## src/rtl/mem_sram_ctrl_pkg.sv

```systemverilog
// Shared types, op codes and lane helpers for the MEM stage SRAM controller.
package mem_sram_ctrl_pkg;

  localparam int unsigned ALU_OP_W = 8;
  localparam int unsigned DATA_W   = 32;
  localparam int unsigned REG_AW   = 5;
  localparam int unsigned BE_W     = 4;

  typedef logic [ALU_OP_W-1:0] alu_op_t;
  typedef logic [BE_W-1:0]     sram_bsel_t;

  localparam alu_op_t EXE_NOP_OP = 8'b0000_0000;
  localparam alu_op_t EXE_LB_OP  = 8'b1110_0000;
  localparam alu_op_t EXE_LH_OP  = 8'b1110_0001;
  localparam alu_op_t EXE_LW_OP  = 8'b1110_0011;
  localparam alu_op_t EXE_LBU_OP = 8'b1110_0100;
  localparam alu_op_t EXE_LHU_OP = 8'b1110_0101;
  localparam alu_op_t EXE_SB_OP  = 8'b1110_1000;
  localparam alu_op_t EXE_SH_OP  = 8'b1110_1001;
  localparam alu_op_t EXE_SW_OP  = 8'b1110_1011;

  typedef enum logic {
    ST_IDLE   = 1'b0,
    ST_ACCESS = 1'b1
  } state_e;

  // Write-back bundle handed to the DF stage.
  typedef struct packed {
    alu_op_t             alu_op;
    logic                gpr_we;
    logic [REG_AW-1:0]   gpr_waddr;
    logic [DATA_W-1:0]   gpr_wdata;
    sram_bsel_t          be;
  } wb_bundle_t;

  localparam wb_bundle_t WB_BUBBLE = '{
    alu_op:    EXE_NOP_OP,
    gpr_we:    1'b0,
    gpr_waddr: '0,
    gpr_wdata: '0,
    be:        '0
  };

  function automatic logic is_load(input alu_op_t op);
    return op inside {EXE_LB_OP, EXE_LBU_OP, EXE_LH_OP, EXE_LHU_OP, EXE_LW_OP};
  endfunction

  function automatic logic is_store(input alu_op_t op);
    return op inside {EXE_SB_OP, EXE_SH_OP, EXE_SW_OP};
  endfunction

  function automatic logic is_mem_op(input alu_op_t op);
    return is_load(op) || is_store(op);
  endfunction

  function automatic logic is_half(input alu_op_t op);
    return op inside {EXE_LH_OP, EXE_LHU_OP, EXE_SH_OP};
  endfunction

  function automatic logic is_word(input alu_op_t op);
    return op inside {EXE_LW_OP, EXE_SW_OP};
  endfunction

  function automatic logic misaligned(input alu_op_t op, input logic [1:0] a);
    return (is_half(op) && a[0]) || (is_word(op) && (a != 2'b00));
  endfunction

  function automatic sram_bsel_t byte_en(input alu_op_t op, input logic [1:0] a);
    if (is_word(op))      return 4'b1111;
    else if (is_half(op)) return a[1] ? 4'b1100 : 4'b0011;
    else if (is_mem_op(op)) return sram_bsel_t'(4'b0001 << a);
    else                  return 4'b0000;
  endfunction

  // Replicate store data across every lane; the byte enables pick the live ones.
  function automatic logic [DATA_W-1:0] store_lanes(input alu_op_t op, input logic [DATA_W-1:0] d);
    case (op)
      EXE_SB_OP: return {4{d[7:0]}};
      EXE_SH_OP: return {2{d[15:0]}};
      default:   return d;
    endcase
  endfunction

endpackage

```

## src/rtl/mem_load_align.sv

```systemverilog
// Selects and sign/zero-extends the addressed byte or half of an SRAM read word.
module mem_load_align
  import mem_sram_ctrl_pkg::*;
(
  input  logic [ALU_OP_W-1:0] op,
  input  logic [1:0]          a,
  input  logic [DATA_W-1:0]   rdata,
  output logic [DATA_W-1:0]   wdata_c
);

  logic [7:0]  byte_sel;
  logic [15:0] half_sel;

  always_comb begin
    byte_sel = rdata[{a, 3'b000} +: 8];
    half_sel = a[1] ? rdata[31:16] : rdata[15:0];
    wdata_c  = rdata;
    case (op)
      EXE_LB_OP:  wdata_c = {{24{byte_sel[7]}}, byte_sel};
      EXE_LBU_OP: wdata_c = {24'd0, byte_sel};
      EXE_LH_OP:  wdata_c = {{16{half_sel[15]}}, half_sel};
      EXE_LHU_OP: wdata_c = {16'd0, half_sel};
      default:    wdata_c = rdata;
    endcase
  end

endmodule

```

## src/rtl/mem_sram_ctrl.sv

```systemverilog
// MIPS MEM stage: fixed wait-state async SRAM access, load alignment and the
// registered write-back bundle, stalling upstream while an access is in flight.
module mem_sram_ctrl
  import mem_sram_ctrl_pkg::*;
#(
  parameter int unsigned WAIT_CYCLES = 2,
  parameter int unsigned SRAM_AW     = 20
) (
  input  logic                CLK,
  input  logic                RST,
  input  logic                VALID_I,
  input  logic [ALU_OP_W-1:0] ALU_OP_I,
  input  logic                GPR_WE_I,
  input  logic [REG_AW-1:0]   GPR_WADDR_I,
  input  logic [DATA_W-1:0]   GPR_WDATA_I,
  input  logic [DATA_W-1:0]   MEM_SDATA_I,
  output logic [SRAM_AW-1:0]  SRAM_ADDR_O,
  output logic [DATA_W-1:0]   SRAM_WDATA_O,
  input  logic [DATA_W-1:0]   SRAM_RDATA_I,
  output logic                SRAM_CE_N_O,
  output logic                SRAM_OE_N_O,
  output logic                SRAM_WE_N_O,
  output logic [BE_W-1:0]     SRAM_BE_N_O,
  output logic                STALL_REQ_O,
  output logic                ADDR_ERR_O,
  output logic [ALU_OP_W-1:0] ALU_OP_O,
  output logic                GPR_WE_O,
  output logic [REG_AW-1:0]   GPR_WADDR_O,
  output logic [DATA_W-1:0]   GPR_WDATA_O,
  output logic [BE_W-1:0]     SRAM_DATA_BE_O
);

  localparam int unsigned CW = $clog2(WAIT_CYCLES + 1);

  state_e             state_q, state_d;
  logic [CW-1:0]      cnt_q, cnt_d;
  alu_op_t            op_q, op_d;
  logic [DATA_W-1:0]  addr_q, addr_d;
  logic [REG_AW-1:0]  waddr_q, waddr_d;
  sram_bsel_t         be_q, be_d;
  wb_bundle_t         wb_q, wb_d;
  logic               ce_n_q, ce_n_d;
  logic               oe_n_q, oe_n_d;
  logic               we_n_q, we_n_d;
  sram_bsel_t         be_n_q, be_n_d;
  logic [SRAM_AW-1:0] sram_addr_q, sram_addr_d;
  logic [DATA_W-1:0]  sram_wdata_q, sram_wdata_d;
  logic               addr_err_q, addr_err_d;

  logic              is_mem_c;
  logic              mis_c;
  logic              accept_c;
  logic              last_c;
  logic [DATA_W-1:0] load_data_c;

  mem_load_align u_load_align (
    .op      (op_q),
    .a       (addr_q[1:0]),
    .rdata   (SRAM_RDATA_I),
    .wdata_c (load_data_c)
  );

  assign is_mem_c = is_mem_op(ALU_OP_I);
  assign mis_c    = misaligned(ALU_OP_I, GPR_WDATA_I[1:0]);
  assign accept_c = !RST && (state_q == ST_IDLE) && VALID_I && is_mem_c && !mis_c;
  assign last_c   = (state_q == ST_ACCESS) && (cnt_q == CW'(WAIT_CYCLES - 1));

  // Stall drops in the final access cycle so EX advances on the write-back edge.
  assign STALL_REQ_O = accept_c || (!RST && (state_q == ST_ACCESS) && !last_c);

  always_comb begin
    state_d      = state_q;
    cnt_d        = cnt_q;
    op_d         = op_q;
    addr_d       = addr_q;
    waddr_d      = waddr_q;
    be_d         = be_q;
    wb_d         = WB_BUBBLE;
    ce_n_d       = 1'b1;
    oe_n_d       = 1'b1;
    we_n_d       = 1'b1;
    be_n_d       = '1;
    sram_addr_d  = sram_addr_q;
    sram_wdata_d = '0;
    addr_err_d   = 1'b0;

    case (state_q)
      ST_IDLE: begin
        if (VALID_I) begin
          if (!is_mem_c) begin
            wb_d.alu_op    = ALU_OP_I;
            wb_d.gpr_we    = GPR_WE_I;
            wb_d.gpr_waddr = GPR_WADDR_I;
            wb_d.gpr_wdata = GPR_WDATA_I;
          end else if (mis_c) begin
            addr_err_d = 1'b1;
          end else begin
            state_d      = ST_ACCESS;
            cnt_d        = '0;
            op_d         = ALU_OP_I;
            addr_d       = GPR_WDATA_I;
            waddr_d      = GPR_WADDR_I;
            be_d         = byte_en(ALU_OP_I, GPR_WDATA_I[1:0]);
            ce_n_d       = 1'b0;
            oe_n_d       = !is_load(ALU_OP_I);
            we_n_d       = !is_store(ALU_OP_I);
            be_n_d       = ~byte_en(ALU_OP_I, GPR_WDATA_I[1:0]);
            sram_addr_d  = GPR_WDATA_I[SRAM_AW+1:2];
            sram_wdata_d = is_store(ALU_OP_I) ? store_lanes(ALU_OP_I, MEM_SDATA_I) : '0;
          end
        end
      end
      ST_ACCESS: begin
        if (last_c) begin
          state_d        = ST_IDLE;
          wb_d.alu_op    = op_q;
          wb_d.gpr_we    = is_load(op_q);
          wb_d.gpr_waddr = waddr_q;
          wb_d.gpr_wdata = is_load(op_q) ? load_data_c : addr_q;
          wb_d.be        = be_q;
        end else begin
          cnt_d        = cnt_q + CW'(1);
          ce_n_d       = 1'b0;
          oe_n_d       = !is_load(op_q);
          we_n_d       = !is_store(op_q);
          be_n_d       = ~be_q;
          sram_wdata_d = sram_wdata_q;
        end
      end
      default: state_d = ST_IDLE;
    endcase
  end

  always_ff @(posedge CLK) begin
    if (RST) begin
      state_q      <= ST_IDLE;
      cnt_q        <= '0;
      op_q         <= EXE_NOP_OP;
      addr_q       <= '0;
      waddr_q      <= '0;
      be_q         <= '0;
      wb_q         <= WB_BUBBLE;
      ce_n_q       <= 1'b1;
      oe_n_q       <= 1'b1;
      we_n_q       <= 1'b1;
      be_n_q       <= '1;
      sram_addr_q  <= '0;
      sram_wdata_q <= '0;
      addr_err_q   <= 1'b0;
    end else begin
      state_q      <= state_d;
      cnt_q        <= cnt_d;
      op_q         <= op_d;
      addr_q       <= addr_d;
      waddr_q      <= waddr_d;
      be_q         <= be_d;
      wb_q         <= wb_d;
      ce_n_q       <= ce_n_d;
      oe_n_q       <= oe_n_d;
      we_n_q       <= we_n_d;
      be_n_q       <= be_n_d;
      sram_addr_q  <= sram_addr_d;
      sram_wdata_q <= sram_wdata_d;
      addr_err_q   <= addr_err_d;
    end
  end

  assign SRAM_ADDR_O    = sram_addr_q;
  assign SRAM_WDATA_O   = sram_wdata_q;
  assign SRAM_CE_N_O    = ce_n_q;
  assign SRAM_OE_N_O    = oe_n_q;
  assign SRAM_WE_N_O    = we_n_q;
  assign SRAM_BE_N_O    = be_n_q;
  assign ADDR_ERR_O     = addr_err_q;
  assign ALU_OP_O       = wb_q.alu_op;
  assign GPR_WE_O       = wb_q.gpr_we;
  assign GPR_WADDR_O    = wb_q.gpr_waddr;
  assign GPR_WDATA_O    = wb_q.gpr_wdata;
  assign SRAM_DATA_BE_O = wb_q.be;

endmodule

```

## config.mk

```make
export PLATFORM = asap7
export DESIGN_NAME = mem_sram_ctrl
export DESIGN_NICKNAME = d
export VERILOG_FILES = /design/src/rtl/mem_sram_ctrl_pkg.sv /design/src/rtl/mem_load_align.sv /design/src/rtl/mem_sram_ctrl.sv
export SDC_FILE = /design/constraint.sdc
export NUM_CORES = 1
export LEC_CHECK = 0
export BUFFER_PORTS_ARGS = -buffer_cell BUFx2_ASAP7_75t_R
export CAP_MARGIN = 20
export CORE_MARGIN = 1
export CORE_UTILIZATION = 30
export CORNER = BC
export DETAILED_ROUTE_END_ITERATION = 10
export GPL_TIMING_DRIVEN = 0
export PLACE_DENSITY = 0.5
export SYNTH_ARGS = -nofsm -noshare
export SYNTH_HDL_FRONTEND = slang
export SYNTH_SLANG_ARGS = --single-unit
```

## constraint.sdc

```tcl
# times in ps, capacitances in fF
create_clock -name CLK -period 470 [get_ports CLK]
set_input_delay 47 -clock CLK [delete_from_list [all_inputs] [get_ports CLK]]
set_output_delay 47 -clock CLK [all_outputs]
set_load 1 [all_outputs]
```

### Word level (Yosys, flattened, before mapping)

Index checks and enable logic that the tools add are counted.

| word-level totals | value |
|---|---|
| bits in registers | 162 |
| latch bits | 0 |
| RAM bits | 0 |
| bits in read-only memories | 0 |
| output and inout bits | 111 |
| memories | 0 |

| cells by class | value |
|---|---|
| add/sub/neg operators | 1 |
| $mul | 0 |
| div/mod/pow operators | 0 |
| order comparisons | 0 |
| equality and inequality tests | 22 |
| shift operators | 2 |
| mux-type cells | 51 |
| bitwise logic cells | 7 |
| reductions and logical operators | 30 |

Operator list:

| cell | number |
|---|---|
| 32-bit 2-to-1 mux | 6 |
| 8-bit == test, second input constant | 16 |
| 32-bit case mux with 2 select lines | 2 |
| 32-bit case mux with 4 select lines | 1 |
| 46-bit 2-to-1 mux | 2 |
| 46-bit case mux with 2 select lines | 1 |
| 50-bit 2-to-1 mux | 1 |
| 4-bit 2-to-1 mux | 11 |
| 32-bit by 6-bit indexed part select with 8-bit output | 1 |
| 1-bit 2-to-1 mux | 16 |
| 16-bit 2-to-1 mux | 1 |
| 5-bit nonzero test | 2 |
| 1-bit logical AND | 9 |
| 3-bit nonzero test | 3 |
| 2-bit 2-to-1 mux | 4 |
| 2-bit inequality test, second input constant | 4 |
| 4-bit inverter | 2 |
| 1-bit case mux with 2 select lines | 4 |
| 4-bit case mux with 2 select lines | 1 |
| 4-bit AND reduction | 2 |
| 1-bit zero test | 7 |
| 1-bit inverter | 5 |
| 2-bit case mux with 2 select lines | 1 |
| 2-bit nonzero test | 2 |
| other kinds (7) | 9 |

### Longest topological paths before layout

| depth | value |
|---|---|
| word-level depth | 13 |
| gate-level depth with buffers | 9 |

### Modules after synthesis

From an unflattened synthesis, not the netlist that was laid out.

| unflattened totals | value |
|---|---|
| cells, all modules | 901 |
| area, all modules | 107.484 sq um |

By module, submodules not included:

| module | instances | cells each | area an instance (sq um) | seq. area each (sq um) |
|---|---|---|---|---|
| mem_sram_ctrl | 1 | 809 | 97.555 | 41.407 |
| mem_load_align | 1 | 92 | 9.929 | 0.000 |

### Least setup slack after synthesis

No wires, ideal clock.

| timing | value |
|---|---|
| path kind | input to output |
| start point | in ALU_OP_I[6] |
| end point | out STALL_REQ_O |
| data arrival time | 209.4 ps |
| data required time | 423.0 ps |
| setup slack | 213.6 ps |
| cell stages on the path | 8 |
| cell sequence | AND2x2 -> AND5x2 -> AO32x2 -> OR3x1 -> BUFx6f -> BUFx12f -> AO21x2 -> INVx1 |

| between the ends | value |
|---|---|
| word-level cells in the longest chain between the ends | 7 |
| elaborated cells between the ends (all ways) | 20 |
| those cells by class | eq/ne (8); reduce/logical (12) |

RTL lines:

| item | line | RTL |
|---|---|---|
| start, declared | mem_sram_ctrl.sv:12 | `input logic [ALU_OP_W-1:0] ALU_OP_I,` |
| 8-bit == test (on tied branches) | n/a |  |
| 3-bit nonzero test / 2-bit nonzero test (equally long branches) | mem_sram_ctrl_pkg.sv:57, mem_sram_ctrl_pkg.sv:61 |  |
| 1-bit logical AND | mem_sram_ctrl_pkg.sv:65 | `return (is_half(op) && a[0]) \|\| (is_word(op) && (a != 2'b00));` |
| 1-bit logical OR | mem_sram_ctrl_pkg.sv:65 |  |
| 1-bit zero test | mem_sram_ctrl.sv:65 | `assign accept_c = !RST && (state_q == ST_IDLE) && VALID_I && is_mem_c && !mis_c;` |
| 1-bit logical AND * | mem_sram_ctrl.sv:65 |  |
| 1-bit logical OR * | mem_sram_ctrl.sv:69 | `assign STALL_REQ_O = accept_c \|\| (!RST && (state_q == ST_ACCESS) && !last_c);` |
| end, declared | mem_sram_ctrl.sv:24 | `output logic STALL_REQ_O,` |

Every way passes the cells marked *; elsewhere a longest branch is shown, timed or not.

### Worst setup path in the final report

| timing | value |
|---|---|
| start point | in ALU_OP_I[2] |
| end point | out STALL_REQ_O |

Same word-level chain as after synthesis.

==> flow_summary.yaml <==
clocking:
  clk-insertion-delay-late_ps: 64
  cts_bufs_inserted: 17
  cts.path.max_buffers: 2
  cts.clk_slew.worst_paths_ps: 12
  tritoncts_num_sinks: 142
  ctsHtreeMaxLevel: 4
  cts.repair.resized: 0
  cell_at_the_root_of_the_clock_tree: "BUFx4"
  cts_tree: "done"
synthesis:
  synthArstFlopShare_pct: 0
  synth_seq_cells: 142
  count_of_synthesis_stage_warnings_from_yosys: 1
  synth_nets: 939
  synthesis.area_per_instance_um2: 0.1241
  yosysSeqAreaShare_pct: 40.38
  netlist_area_um2: 102.5
  synth_ff_type: "DFFHQNx1"
  netlist_instances: 826
  synth_cell_type_count: 34
critical_path:
  timing.critical_path.from_type: "input port"
  crit_path_cell_trace: "BUFx2, BUFx2, INVx1, AND5x2, AO32x2, OR3x1, BUFx6f, BUFx12f, AO21x2, INVx1, BUFx2"
  register_to_register_setup_slack_ps: 209
  critical_path.endpoint_type: "output pin"
  cpPeakStageDelay_ps: 35
  critical_path_most_common_cell: "BUFx2"
  worst-setup-path-type: "in2out"
  timing.critical_path.slowest_stage_cell: "AO32x2"
  worstPathArrival_ps: 265
  cp.required_ps: 423
  timing.critical_path.fanout_max: 10
cells_and_area:
  antenna-diode-count: 0
  layout-drive-gt1-share_pct: 47.06
  layout.nets: 1226
  area_delta_synth_final_pct: 28.85
  design_area_um2: 132.1
  layout.core_utilization_pct: 39.08
  layoutNonFillerInstCount: 1260
  fill_cells: 1796
sta:
  setup_repair_after_global_routing_missed_its_margin: "false"
  worst_pin_slew_ps: 60.02
  finalHoldWorstSlack_ps: 3.372
  max_transition_viols_final: 0
  slew_headroom_pct: 81.24
  setup_slack_ps: 158.2
  finalCriticalPeriod_ps: 311.8
  hold_viol: 0
  setup-tns-final_ps: 0
  timing.final.crit_share_pct: 66.35
  clock_skew_ps: 4.599
  setup_viol: 0
  achievable-frequency_mhz: 3207
drt:
  wirelength_m2_um: 1307
  detailroute.wirelength.m3_um: 1404
  antenna_left: 0
  vias: 8355
  routed_wire_length_per_instance_um: 2.469
  post-route-drc-count: 0
  route.m4.wl_um: 273
  drt_iter0_markers: 143
  drtPass1Iterations: 4
  via_density: 6.631
  totalWireLength_um: 3111
pwr:
  power_mw: 1.117
  ir_drop_v: 0.002581
  power.static_leakage_nw: 87.38
  power_per_cell_area_nw_per_um2: 8458
global_route:
  globalRouteOverflowTotal: 0
  grt_max_degree: 17
  grt_pass1_wl_um: 4512
  number_of_global_route_vias_before_repair: 7967
  track_usage_pct: 8.977
status:
  result_of_the_run: "finished clean"
floorplan:
  floorplan.initialDensity_pct: 30.33
  number_of_primary_i_o_pins: 224
  floorplan.die.height_um: 20.49
  fp.coreArea_um2: 338.1
  die_area_um2: 419.7
  num_rows: 68
  die_w_um: 20.49
placed_design:
  gp_congestion: 0.5699
  detailed_place_hpwl_um: 2473
  port_buffers: 223
  dpl_worst_slack_ps: 168.0
  place.detailed.instances: 1185
  placed_area_um2: 122.8
min_path:
  hold_path.class: "in2reg"
job:
  drv.max_cap_violation_count: 0
power by group:
group | switching (mW) | internal (mW)
Combinational | 0.0484 | 0.0535
Clock | 0.195 | 0.351
Sequential | 0.00343 | 0.466
Total | 0.246 | 0.871
kinds of logic (layout without fill, tap and decap cells):
| family | count (synthesis) | after routing | synth area share [%] |
|---|---|---|---|
| AOI/OAI and AO/OA | 272 | 272 | 30.67 |
| buffers and inverters | 238 | 536 | 13.47 |
| and+or+nand+nor | 174 | 174 | 15.48 |
| DFF | 142 | 142 | 40.38 |
state kept, by name, summed over array words and instances (netlist names), 2 cells and up:
| name | cells |
|---|---|
| GPR_WDATA_O | 32 |
| addr_q | 32 |
| cnt_q | 2 |
| SRAM_DATA_BE_O | 4 |
| GPR_WADDR_O | 5 |
| op_q | 8 |
| SRAM_BE_N_O | 4 |
| waddr_q | 5 |
| be_q | 4 |
| SRAM_WDATA_O | 32 |
| ALU_OP_O | 8 |
synth_stat cells (2+ instances only):
cell type  instances  share of area [%]
INVx1            161                6.9
DFFHQNx1         142                 40
AO21x1            68                5.8
BUFx2             66                4.7
NAND2x1           59                5.0
OA211x2           56                6.4
OR2x2             49                4.2
OAI22x1           32                4.5
AO32x1            28                3.2
OA21x2            25                2.5
AOI21x1           24                2.7
AND2x2            19                1.6
AO22x1            16                2.0
AND3x1             9               0.77
NOR2x1             9               0.77
OR3x1              9               0.77
AOI221x1           7                1.4
AND5x1             6               0.68
OAI21x1            6               0.68
AND4x1             5               0.50
BUFx12f            5                1.3
OR4x1              5               0.50
AOI22x1            4               0.57
BUFx3              4               0.34
BUFx6f             2               0.28
OR5x1              2               0.23
worst paths after layout:
kind,from,end,depth (start not counted)
max,ALU_OP_I[2],STALL_REQ_O,11
min,MEM_SDATA_I[4],SRAM_WDATA_O[4],3
max reg2reg,op_q[0],GPR_WDATA_O[12],8
min reg2reg,SRAM_WDATA_O[22],SRAM_WDATA_O[22],1
area by class of cell:
class | count | area [µm²] | area share (%)
Clock inverter | 4 | 0.3645 | 0.2759
Clock buffer | 26 | 5.715 | 4.326
Buffer | 77 | 6.765 | 5.120
Multi-Input combinational cell | 446 | 47.33 | 35.82
Timing Repair Buffer | 268 | 19.54 | 14.79
Tap cell | 136 | 3.966 | 3.002
Sequential cell | 142 | 41.41 | 31.34
Inverter | 161 | 7.042 | 5.330
layer usage:
metal,up-vias,GRT usage [%],share of wire (%)
M1,3348,-,-
M2,4419,20.56,42
M3,454,16.78,45
M4,134,3.961,8.8
M5,0,2.746,4.1
M6,0,0,0
M7,-,0,0
timing repair:
| item | CTS | global route |
|---|---|---|
| setup buffers | 0 | 0 |
| endpoints found under the hold margin | 42 | 3 |
| hold buffers | 42 | 3 |
cell usage in the layout, fill, tap and decap left out, drive strengths merged:
cell type    n
AND2        19
AND3         9
AND4         5
AND5         7
AO21        69
AO22        16
AO221        1
AO222        1
AO32        29
AOI21       24
AOI211       1
AOI22        4
AOI221       7
BUF        371
DFFHQN     142
INV        165
NAND2       59
NOR2         9
NOR3         1
OA21        25
OA211       56
OA22         1
OAI21        6
OAI22       32
OR2         49
OR3          9
OR4          5
OR5          2
worst max-delay path: cells and delay by family:
kind	cells	cell delay, ps
compound gates	2	56
buf+inv	7	101
simple gates	2	55
(Power assumes the default switching activity.)
